File: src/rtl/fifo_rr_scheduler.sv
// fifo_rr_scheduler: round-robin push arbiter in front of a shared fifo
// plus a registered valid/ready output stage draining the fifo head.
module fifo_rr_scheduler #(
    parameter int NREQ  = 4,
    parameter int WIDTH = 8
) (
    input  logic                    clk,
    input  logic                    rst,
    input  logic [NREQ-1:0]         req,
    input  logic [NREQ*WIDTH-1:0]   req_data,
    output logic [NREQ-1:0]         gnt,
    input  logic                    fifo_full,
    input  logic                    fifo_empty,
    input  logic [WIDTH-1:0]        fifo_data_out,
    output logic                    fifo_push,
    output logic                    fifo_pop,
    output logic [WIDTH-1:0]        fifo_data_in,
    output logic                    out_valid,
    input  logic                    out_ready,
    output logic [WIDTH-1:0]        out_data
);

    localparam int LW = (NREQ > 1) ? $clog2(NREQ) : 1;

    logic [LW-1:0]    last_gnt_q, last_gnt_d;
    logic             out_valid_q, out_valid_d;
    logic [WIDTH-1:0] out_data_q, out_data_d;
    logic             found;
    int               idx;

    // Rotating-priority search starting just after the last winner
    always_comb begin
        gnt          = '0;
        fifo_push    = 1'b0;
        fifo_data_in = '0;
        last_gnt_d   = last_gnt_q;
        found        = 1'b0;
        idx          = 0;
        if (!rst && !fifo_full && |req) begin
            for (int k = 1; k <= NREQ; k++) begin
                idx = int'(last_gnt_q) + k;
                if (idx >= NREQ) idx = idx - NREQ;
                if (!found && req[idx]) begin
                    found        = 1'b1;
                    gnt[idx]     = 1'b1;
                    fifo_push    = 1'b1;
                    fifo_data_in = req_data[idx*WIDTH +: WIDTH];
                    last_gnt_d   = LW'(idx);
                end
            end
        end
    end

    // Pop whenever the output register is free or being consumed
    always_comb begin
        fifo_pop    = !rst && !fifo_empty && (!out_valid_q || out_ready);
        out_valid_d = out_valid_q;
        out_data_d  = out_data_q;
        if (fifo_pop) begin
            out_valid_d = 1'b1;
            out_data_d  = fifo_data_out;
        end else if (out_valid_q && out_ready) begin
            out_valid_d = 1'b0;
        end
    end

    // State registers with synchronous reset
    always_ff @(posedge clk) begin
        if (rst) begin
            last_gnt_q  <= LW'(NREQ - 1);
            out_valid_q <= 1'b0;
            out_data_q  <= '0;
        end else begin
            last_gnt_q  <= last_gnt_d;
            out_valid_q <= out_valid_d;
            out_data_q  <= out_data_d;
        end
    end

    assign out_valid = out_valid_q;
    assign out_data  = out_data_q;

endmodule

File: config.mk
export PLATFORM = ihp-sg13g2
export DESIGN_NAME = fifo_rr_scheduler
export DESIGN_NICKNAME = d
export VERILOG_FILES = /design/src/rtl/fifo_rr_scheduler.sv
export SDC_FILE = /design/constraint.sdc
export NUM_CORES = 1
export LEC_CHECK = 0
export ABC_AREA = 1
export BUFFER_PORTS_ARGS = -buffer_cell sg13g2_buf_2
export CAP_MARGIN = 20
export CORE_ASPECT_RATIO = 1.1
export CORE_UTILIZATION = 35
export DETAILED_ROUTE_END_ITERATION = 10
export PLACE_DENSITY = 0.58
export SLEW_MARGIN = 20
export SYNTH_ARGS = -nofsm -noshare
export SYNTH_HDL_FRONTEND = slang
export SYNTH_SLANG_ARGS = --single-unit
File: constraint.sdc
create_clock -name clk -period 2 [get_ports clk]
set_input_delay 0.3 -clock clk [delete_from_list [all_inputs] [get_ports clk]]
set_output_delay 0.3 -clock clk [all_outputs]
set_load 0.01 [all_outputs]
# == Word-level counts from Yosys, hierarchy flattened ==
# Cells that the tools add are included.
# Widths: inputs -> output; s select.
# totals
input_bits,49
regBits,11
# classes
magnitude_cmp,12
shifts,4
add_sub_neg,8
mux,57
n_reduce_logical,24
bitwise,3
# op_table
operator,count
$mux 32,8
$ge 32x1->1 const B,4
$lt 32x4->1 const B,4
$shiftx 32x32->8,4
$mux 8,5
$mux 4,8
$mux 1,24
$logic_and 1x1->1,12
$or 4x4->4,3
$sub 3x3->4 const B,3
$ge 3x3->1 const B,3
$bmux 1 s2,4
$demux 1 s2,4
$mux 2,4
$logic_not 1->1,7
$add 2x2->3 const B,2
$sub 4x3->5 const B,1
$add 2x3->4 const B,1
$ge 4x3->1 const B,1
$reduce_bool 4->1,1
$reduce_or 4->1,1
$add 2x1->3 const B,1
$reduce_and 2->1,1
$reduce_bool 2->1,1
$logic_or 1x1->1,1

# == Depth between registers and ports, before layout ==
# Gate-level depths: netlist of run 1.
# depth
word_depth,21
mapped_depth,12
mapped_depth_nobuf,12

# == Least setup slack after synthesis of run 1 ==
# No wires, ideal clock.
# synth_timing
path_type,input -> output
from,in req[1]
to,out fifo_data_in[0]
arrival_time_ps,1009
slack_ps,691
cell_stages,11
required_time_ps,1700
path_buffers,0
path_cell_list,inv_1 > o21ai_1 > nand2_2 > nand2_2 > nor2_2 > nand2_2 > nand2_2 > nand2_1 > nand2_1 > nor2_1 > nor2b_1
# synth_between
elab_chain_len,17
elab_cells_between_ends,31
cone_classes,23 x mux; 8 x reduce/logical
# synth_rtl
item,line_no,source
start: declaration,9,"input logic [NREQ-1:0] req,"
$bmux 1 s2,43,if (!found && req[idx]) begin
$mux 1 (implied by the code) (2 in a row),43,
$mux 1,43,
$mux 1,39,if (!rst && !fifo_full && |req) begin
$logic_not 1->1,43,
$logic_and 1x1->1,43,
$mux 1,43,
$mux 1,39,
$logic_not 1->1,43,
$logic_and 1x1->1,43,
$mux 1,43,
$mux 1,39,
$logic_not 1->1,43,
$logic_and 1x1->1,43,
$mux 8,43,
$mux 8 (*),39,
end: declaration,17,"output logic [WIDTH-1:0] fifo_data_in,"
# Mark *: on every way between the ends. The rest lies on a longest branch, timed or not. The select of a mux whose other input is x is not followed.

# == Worst setup path after layout of run 1 ==
# layout_timing
from,reg last_gnt_q[1]
to,out fifo_data_in[3]
# layout_between
elab_chain_len,21
elab_cells_between_ends,53
cone_classes,8 x add/sub; 4 x order compare; 4 x shift; 31 x mux; 6 x reduce/logical
# layout_rtl
item,line_no,source
start: declaration,25,"logic [LW-1:0] last_gnt_q, last_gnt_d;"
start signal: assignment,70,last_gnt_q <= LW'(NREQ - 1);
start signal: assignment,74,last_gnt_q <= last_gnt_d;
$add 2x1->3,41,idx = int'(last_gnt_q) + k;
$sub 3x3->4 / $ge 3x3->1 (equally long branches),42,if (idx >= NREQ) idx = idx - NREQ;
$mux 32,42,
$mux 32,39,
$bmux 1 s2,43,
$mux 1 (implied by the code) (2 in a row),43,
$mux 1,43,
$mux 1,39,
(+4 left out),-,
$logic_not 1->1,43,
$logic_and 1x1->1,43,
$mux 1,43,
$mux 1,39,
$logic_not 1->1,43,
$logic_and 1x1->1,43,
$mux 8 (*),43,
$mux 8 (*),39,
# Marks and branches as above.

==> flow_summary.yaml, run 1 <==
pwr:
  power.leakage_nw: 260
  p_per_area_nw_per_um2: 218
  irDropWorstVdd_uv: 3170
run:
  timing.max_cap.violations: 0
sta:
  max_freq_ghz: 0.551
  period_share: 0.908
  fin_worst_skew_ns: 0.00371
  setup_slack_ns: 0.184
  worst_pin_slew_ns: 0.275
  drv_fanout: 0
  setup_tns_ns: 0
  drv_slew: 0
  final_hold_viol_count: 0
  finalCriticalPeriod_ns: 1.82
  setup_viol: 0
  slew_headroom: 0.890
setup_path:
  end_kind: "output pin"
  cp_data_arrival_time_ns: 1.52
  rr_endpoint: "last_gnt_q[1]"
  cp.required_ns: 1.70
  reg2reg_depth: 10
  critical_path_class: "reg -> out"
  worstPathMaxFanout: 8
  start_kind: "flop"
  ff2ff_setup_slack_ns: 0.71
  r2r-start: "last_gnt_q[1]"
finish:
  antenna_cells: 0
  drive_gt1_frac: 0.246
  post-route-util: 0.466
  syn_to_final_growth_pct: 29.9
  fin_area_sq_um: 3530
  fin_nets: 424
  nFillCells: 529
  instances_no_fill: 374
hold_path:
  hp-start: "fifo_empty"
  min-delay-path-class: "in -> reg"
  min_delay_worst_endpoint: "out_valid"
  worst_hold_path.num_cells: 2
floorplan:
  die_w_microns: 119
  coreArea_sq_um: 7580
  start_util: 0.359
  tap-cell-count: 0
  io_pins: 72
  die_area_sq_um: 15200
  die_h_microns: 127
  rows: 24
route:
  post_drt_wl_per_cell_microns: 18.9
  drt_iter0_markers: 117
  drc: 0
  vias_per_cell: 5.08
  num_vias: 1899
  ant_nets: 0
  first_pass_iters: 4
  routed_wl_mm: 7.06
cts:
  cts_root_buffer: "buf_4"
  cts_tree: "done"
  cts_buffers: 3
  cts.sinks: 11
  clkTransAtPathRegs_ns: 0.05
  postCtsHoldBufs: 0
  cts.path.max_buffers: 2
  clock_latency_ns: 0.17
  htreeDepth: 1
place:
  io_buffer_count: 71
  dp_cells: 369
  dpl_cell_area_sq_um: 3470
  post-place-ws_ns: 0.318
  hpwl_mm: 5.94
  gp_congestion: 0.536
logic_synthesis:
  ys_ff_latch: 11
  synth_area_sq_um: 2720
  yosysTopAreaCellShare: 0.237
  ys_warn_count: 1
  syn_area_per_cell_sq_um: 9.68
  synth-seq-area-share: 0.198
  synth_cells: 281
  synth_cell_types: 24
  synth_area_leaders: "nand2_1 24%, dfrbpq_1 20%, o21ai_1 14%"
  synthFlopType: "dfrbpq_1"
  yosysTopAreaCell: "nand2_1"
global_route:
  grt_max_degree: 9
  grt_overflow: 0
  grt_use_total: 0.0648
  grt_pass1_wl_mm: 11.1
  grt_pass1_vias: 1915
  antenna_found_initial: 0
run_status:
  status: "finished clean"
-- layout make-up --
type / instances / area [sq um] / area share
Clock buffer: 3 / 43.5 / 0.0123
Clock inverter: 1 / 5.44 / 0.00154
Inverter: 35 / 194 / 0.0550
Multi-Input combinational cell: 222 / 1880 / 0.532
Sequential cell: 11 / 539 / 0.153
Tie cell: 11 / 79.8 / 0.0226
Timing Repair Buffer: 91 / 793 / 0.224
-- per-stage QoR --
step	total power, mW	hold slack (ns)
after floorplan	0.548	0.299
after global placement	0.662	0.282
final	0.771	0.270
after detailed placement	0.663	0.288
after global routing	0.832	0.272
after CTS	0.774	0.267
-- metal layers --
layer	routed length (microns)	global-route usage	up-vias
Metal5	0	0	-
Metal4	81	0	0
Metal3	3330	0.107	27
Metal2	3650	0.158	795
Metal1	-	-	1077
-- synthesized netlist by cell type (2+ instances only) --
library cell  number
o21ai_1           43
inv_2              2
nor2_1            19
nand2_2            9
nand2_1           89
a21oi_1            8
nor2b_1           12
nand3_1           14
nand2b_1           4
nor2_2             3
nor3_1            10
dfrbpq_1          11
nand4_1            5
buf_1             10
inv_1             33
-- how the worst max path moves through the flow --
| stage | start | endpoint | cells past startpoint |
|---|---|---|---|
| final | last_gnt_q[1] | fifo_data_in[3] | 12 |
| after global routing | last_gnt_q[0] | fifo_data_in[3] | 10 |
| after floorplan | req[1] | fifo_data_in[0] | 11 |
| after global placement | last_gnt_q[0] | fifo_data_in[4] | 10 |
| after detailed placement | last_gnt_q[0] | fifo_data_in[4] | 10 |
| after CTS | last_gnt_q[0] | fifo_data_in[4] | 10 |
-- where the power goes --
group          switching (mW)  internal, mW
registers             0.00849         0.312
clock network          0.0517        0.0567
logic                   0.206         0.136
total                   0.266         0.505
-- cells in the final DEF (no fill, tap or decap), types with 4 or more instances in the layout --
master    instances
dfrbpq_1         11
inv_1            34
nand3_1          14
nand2_2          10
buf_1            18
nand2b_1          4
a21oi_1           8
buf_2            73
nor3_1           10
nand2_1          88
nor2b_1          12
o21ai_1          43
nand4_1           5
nor2_1           19
tiehi            11
-- cell families after synthesis --
group	count (synthesis)	synth area share
buf+inv	47	0.110
other cells	1	0.00267
flops	11	0.198
xor+xnor	2	0.0107
compound gates	52	0.174
simple gates	168	0.504
-- sequential cells by signal, indices dropped and copies added, names as in the netlist --
register    flops
out_data        8
last_gnt_q      2
out_valid       1
-- repair_timing --
action / CTS / global route
setup endpoints to repair: 0 / 9
resized for setup: 0 / 2
setup buffers: 0 / 1
-- worst max-delay path: stages, from the launching register on --
cell and delay (ns):
dfrbpq_1 0.29, buf_2 0.17, xor2_1 0.18, nand2_2 0.10, nand2_2 0.06, nor2_2 0.06, nand2_2 0.04, nand2_2 0.12
nand2_1 0.06, nand2_1 0.06, nor2_1 0.07, nor2b_1 0.04, buf_2 0.08
(Power assumes the default switching activity.)
==> run 2, diff against run 1 <==
--- a/config.mk
+++ b/config.mk
@@ -10,7 +10,7 @@
 export CAP_MARGIN = 20
 export CORE_ASPECT_RATIO = 1.1
-export CORE_UTILIZATION = 35
+export CORE_UTILIZATION = 55
 export DETAILED_ROUTE_END_ITERATION = 10
-export PLACE_DENSITY = 0.58
+export PLACE_DENSITY = 0.87
 export SLEW_MARGIN = 20
 export SYNTH_ARGS = -nofsm -noshare
==> constraint.sdc (replaced) <==
create_clock -name clk -period 2 [get_ports clk]
set_input_delay 0.2 -clock clk [delete_from_list [all_inputs] [get_ports clk]]
set_output_delay 0.2 -clock clk [all_outputs]
set_load 0.01 [all_outputs]
==> run 2 against run 1 <==
Critical path depth shrank 2; die area shrank 27%; cell count grew 0.53%; wire length fell by 1.8%; sequential power about the same; final area grew 0.26%; setup slack got worse by 0.026 ns; non-clock buffer count grew 2; sequential share of layout area is essentially flat; utilization increased by 27 points; fmax decreased by 1.4%; critical path type unchanged; largest power group unchanged.
==> flow_summary.yaml, run 2 (same netlist as run 1, synthesis figures left out) <==
floorplan:
  die_w_microns: 102
  die_area_sq_um: 11100
  io_pins: 72
  tap-cell-count: 0
  coreArea_sq_um: 4790
  die_h_microns: 109
  rows: 19
  start_util: 0.568
sta:
  slew_headroom: 0.892
  worst_pin_slew_ns: 0.271
  drv_fanout: 0
  period_share: 0.921
  setup_tns_ns: 0
  whs_ns: 0.171
  finalCriticalPeriod_ns: 1.84
  drv_slew: 0
  setup_slack_ns: 0.158
  fin_worst_skew_ns: 0.00113
  max_freq_ghz: 0.543
  final_hold_viol_count: 0
  setup_viol: 0
finish:
  syn_to_final_growth_pct: 30.2
  mostFrequentLayoutCells: "89 x nand2_1, 72 x buf_2, 43 x o21ai_1"
  fin_nets: 426
  layout_commonest_cell: "nand2_1"
  largest_reg_flops: 8
  drive_gt1_frac: 0.239
  antenna_cells: 0
cts:
  htreeDepth: 1
  cts_root_buffer: "buf_4"
  cts_tree: "done"
  clkTransAtPathRegs_ns: 0.04
  cts.sinks: 11
  cts.path.max_buffers: 2
  clock_latency_ns: 0.17
  cts_buffers: 3
  postCtsHoldBufs: 0
setup_path:
  r2r-start: "last_gnt_q[0]"
  crit_buf_inv: 3
  start_kind: "flop"
  end_kind: "output pin"
  path_cells: "buf_1 > buf_2 > xor2_1 > nand4_1 > nand2_2 > nand2_1 > nand2_1 > nor2_1 > nor2b_1 > buf_2"
  cpPeakStageDelay_ns: 0.25
  reg2reg_depth: 11
  critical_path_class: "reg -> out"
  cp_data_arrival_time_ns: 1.64
  ff2ff_setup_slack_ns: 0.60
  slowest_stage: "dfrbpq_1"
  crit_family: "simple AND/OR/NAND/NOR gates"
  cp.required_ns: 1.80
  rr_endpoint: "last_gnt_q[1]"
  worstPathMaxFanout: 8
place:
  io_buffer_count: 71
  gp_congestion: 0.568
  hpwl_mm: 5.73
  post-place-ws_ns: 0.321
route:
  vias_per_cell: 5.35
  ant_nets: 0
  post_drt_wl_per_cell_microns: 18.4
  drc: 0
  first_pass_iters: 4
  routed_wl_mm: 6.93
  drt_iter0_markers: 116
  num_vias: 2010
global_route:
  grt_pass1_wl_mm: 11.0
  grt_max_degree: 9
  grt_pass1_vias: 1827
  antenna_found_initial: 0
  grt_use_total: 0.0856
  grt_overflow: 0
hold_path:
  min-delay-path-class: "in -> reg"
  hp-start: "fifo_empty"
  worst_hold_path.num_cells: 2
  min_delay_worst_endpoint: "out_valid"
pwr:
  power.leakage_nw: 92.6
  p_per_area_nw_per_um2: 218
  p_total_mw: 0.771
  irDropWorstVdd_uv: 2890
run_status:
  status: "finished clean"
run:
  timing.max_cap.violations: 0
-- run 2: cell types whose count changed in the layout (fill, tap and decap cells not counted), sizes merged --
cell  change
buf       +2
-- run 2: timing repair --
item                                   4_1_cts  5_1_grt
setup buffers                                0        3
setup endpoints to repair                    0        9
gates resized for setup                      0        1
endpoints found under the hold margin        0        0
-- run 2: how the worst max path moves through the flow --
| stage | startpoint | to | cells past startpoint |
|---|---|---|---|
| final | last_gnt_q[0] | fifo_data_in[0] | 10 |
| after global routing | last_gnt_q[0] | fifo_data_in[0] | 10 |
| after CTS | last_gnt_q[0] | fifo_data_in[0] | 10 |
| after detailed placement | last_gnt_q[0] | fifo_data_in[0] | 10 |
| after global placement | last_gnt_q[0] | fifo_data_in[0] | 13 |
| after floorplan | last_gnt_q[0] | fifo_data_in[0] | 11 |
-- run 2: worst reg2reg max path, stage by stage (launching register included) --
cell and delay, ns:
dfrbpq_1 0.25, buf_1 0.18, buf_2 0.15, xor2_1 0.19, nand2_2 0.11, nand2_2 0.06
nor2_2 0.05, inv_2 0.06, nand2_1 0.06, nand3_1 0.04, nand3_1 0.08, nand2b_1 0.05
-- run 2: final cells by class --
cell class | instances | area (sq um)
Clock buffer | 3 | 43.5
Clock inverter | 1 | 5.44
Fill cell | 283 | 1250
Inverter | 35 | 194
Multi-Input combinational cell | 222 | 1870
Sequential cell | 11 | 539
Tie cell | 11 | 79.8
Timing Repair Buffer | 93 | 806
-- run 2: power by group --
group	total (mW)	switching (mW)	internal [mW]
Combinational	0.344	0.207	0.137
Clock	0.106	0.0494	0.0567
Sequential	0.321	0.00843	0.312
-- run 2: through the flow --
stage,std cells,utilization,cell area (sq um)
2_1_floorplan,291,-,2790
3_3_place_gp,369,0.724,3470
3_5_place_dp,369,0.724,3470
4_1_cts,373,0.734,3520
5_1_grt,376,0.739,3540
6_report,376,0.739,3540
-- run 2: metal layers --
metal	global-route usage	wire, microns
Metal2	0.229	3580
Metal3	0.127	3030
Metal5	0	0
Metal4	0	317
==> run 3, diff against run 2 <==
Settings changed: CAP_MARGIN 20 to 30, PLACE_DENSITY 0.87 to 0.9.
==> run 3 against run 2 <==
Via count rose by 1.7%; clock power barely moved; fmax rose by 3.2%; final area is 0.87% lower; non-clock buffer count fell by 4; cell count is 1.1% lower; critical path type unchanged; critical endpoint is now fifo_data_in[1]; largest power group unchanged.
==> flow_summary.yaml, run 3 (same netlist as run 1, synthesis figures left out) <==
pwr:
  irDropWorstVdd_uv: 3630
  power.leakage_nw: 96.9
  p_per_area_nw_per_um2: 219
  p_total_mw: 0.771
setup_path:
  critical_path_class: "reg -> out"
  cp.required_ns: 1.80
  cp_data_arrival_time_ns: 1.58
  start_kind: "flop"
  worstPathMaxFanout: 7
  reg2reg_depth: 10
  end_kind: "output pin"
sta:
  drv_fanout: 0
  setup_tns_ns: 0
  rsz0062_at_grt: "false"
  slew_headroom: 0.893
  drv_slew: 0
  fin_worst_skew_ns: 0.00107
  setup_viol: 0
  period_share: 0.892
  final_hold_viol_count: 0
  worst_pin_slew_ns: 0.269
  whs_ns: 0.175
  finalCriticalPeriod_ns: 1.78
  max_freq_ghz: 0.560
cts:
  clkTransAtPathRegs_ns: 0.04
  cts_root_buffer: "buf_4"
  htreeDepth: 1
  postCtsHoldBufs: 0
  cts.path.max_buffers: 2
  cts_tree: "done"
  cts.sinks: 11
  clock_latency_ns: 0.17
  cts_buffers: 3
floorplan:
  io_pins: 72
  start_util: 0.568
  tap-cell-count: 0
  die_h_microns: 109
  die_area_sq_um: 11100
  die_w_microns: 102
  coreArea_sq_um: 4790
  rows: 19
route:
  vias_per_cell: 5.49
  routed_wl_mm: 7.30
  drc: 0
  ant_nets: 0
  num_vias: 2044
  post_drt_wl_per_cell_microns: 19.6
  first_pass_iters: 4
  drt_iter0_markers: 146
finish:
  fin_area_sq_um: 3510
  largest_reg_flops: 8
  antenna_cells: 0
  fin_nets: 422
  instances_no_fill: 372
  drive_gt1_frac: 0.239
  syn_to_final_growth_pct: 29.1
  mostFrequentLayoutCells: "89 x nand2_1, 71 x buf_2, 43 x o21ai_1"
  nFillCells: 270
  layout_commonest_cell: "nand2_1"
place:
  gp_congestion: 0.531
  io_buffer_count: 71
  dp_cells: 368
  hpwl_mm: 6.08
  dpl_cell_area_sq_um: 3460
global_route:
  antenna_found_initial: 0
  grt_pass1_wl_mm: 11.9
  grt_max_degree: 9
  grt_overflow: 0
  grt_pass1_vias: 2002
  grt_use_total: 0.0920
hold_path:
  min-delay-path-class: "in -> reg"
  worst_hold_path.num_cells: 2
run:
  timing.max_cap.violations: 0
run_status:
  status: "finished clean"
## run 3: cell count changes in the layout (fill, tap and decap cells not counted)
cell,before,now
buf_2,72,71
buf_1,21,18
## run 3: what timing repair did
item                       4_1_cts  5_1_grt
setup endpoints to repair        0        1
gates resized for setup          0        0
setup buffers                    0        0
## run 3: per-stage QoR
step / setup slack [ns] / util
detailed placement: 0.412 / 0.722
global placement: 0.507 / 0.722
CTS: 0.207 / 0.733
global route: 0.00297 / 0.733
floorplan: 0.794 / -
finish: 0.216 / 0.733
## run 3: where the power goes
part | switching, mW | internal, mW
Sequential | 0.00814 | 0.312
Clock | 0.0500 | 0.0567
Combinational | 0.210 | 0.133
Total | 0.268 | 0.502
## run 3: worst paths after layout
path                     endpoint          start  slack (ns)
setup / recovery  fifo_data_in[1]  last_gnt_q[0]        0.22
hold / removal          out_valid     fifo_empty        0.18
setup reg to reg    last_gnt_q[1]  last_gnt_q[0]        0.62
hold reg to reg       out_data[7]    out_data[7]        0.30
## run 3: cell type report
type | instances | area [sq um] | share of cell area
sequential | 11 | 539 | 0.153
inverter | 35 | 194 | 0.0553
tie | 11 | 79.8 | 0.0227
multi-input combinational | 222 | 1870 | 0.534
timing repair buffer | 89 | 775 | 0.221
clock inverter | 1 | 5.44 | 0.00155
clock buffer | 3 | 43.5 | 0.0124
## run 3: metal layers
layer	routed length, microns	part of all wire	vias to the layer above	GRT usage
Metal3	3170	0.43	73	0.139
Metal1	-	-	1075	-
Metal2	3740	0.51	896	0.244
Metal5	0	0	-	0
Metal4	390	0.053	0	0
## run 3: critical path, stage by stage (launching register included)
cell and delay, ns:
dfrbpq_1 0.25, buf_1 0.19, o21ai_1 0.19, nor2_2 0.14, nand4_1 0.19, nand2_2 0.14, nand2_1 0.07, nand2_1 0.04
nor2_1 0.04, nor2b_1 0.07, buf_2 0.10
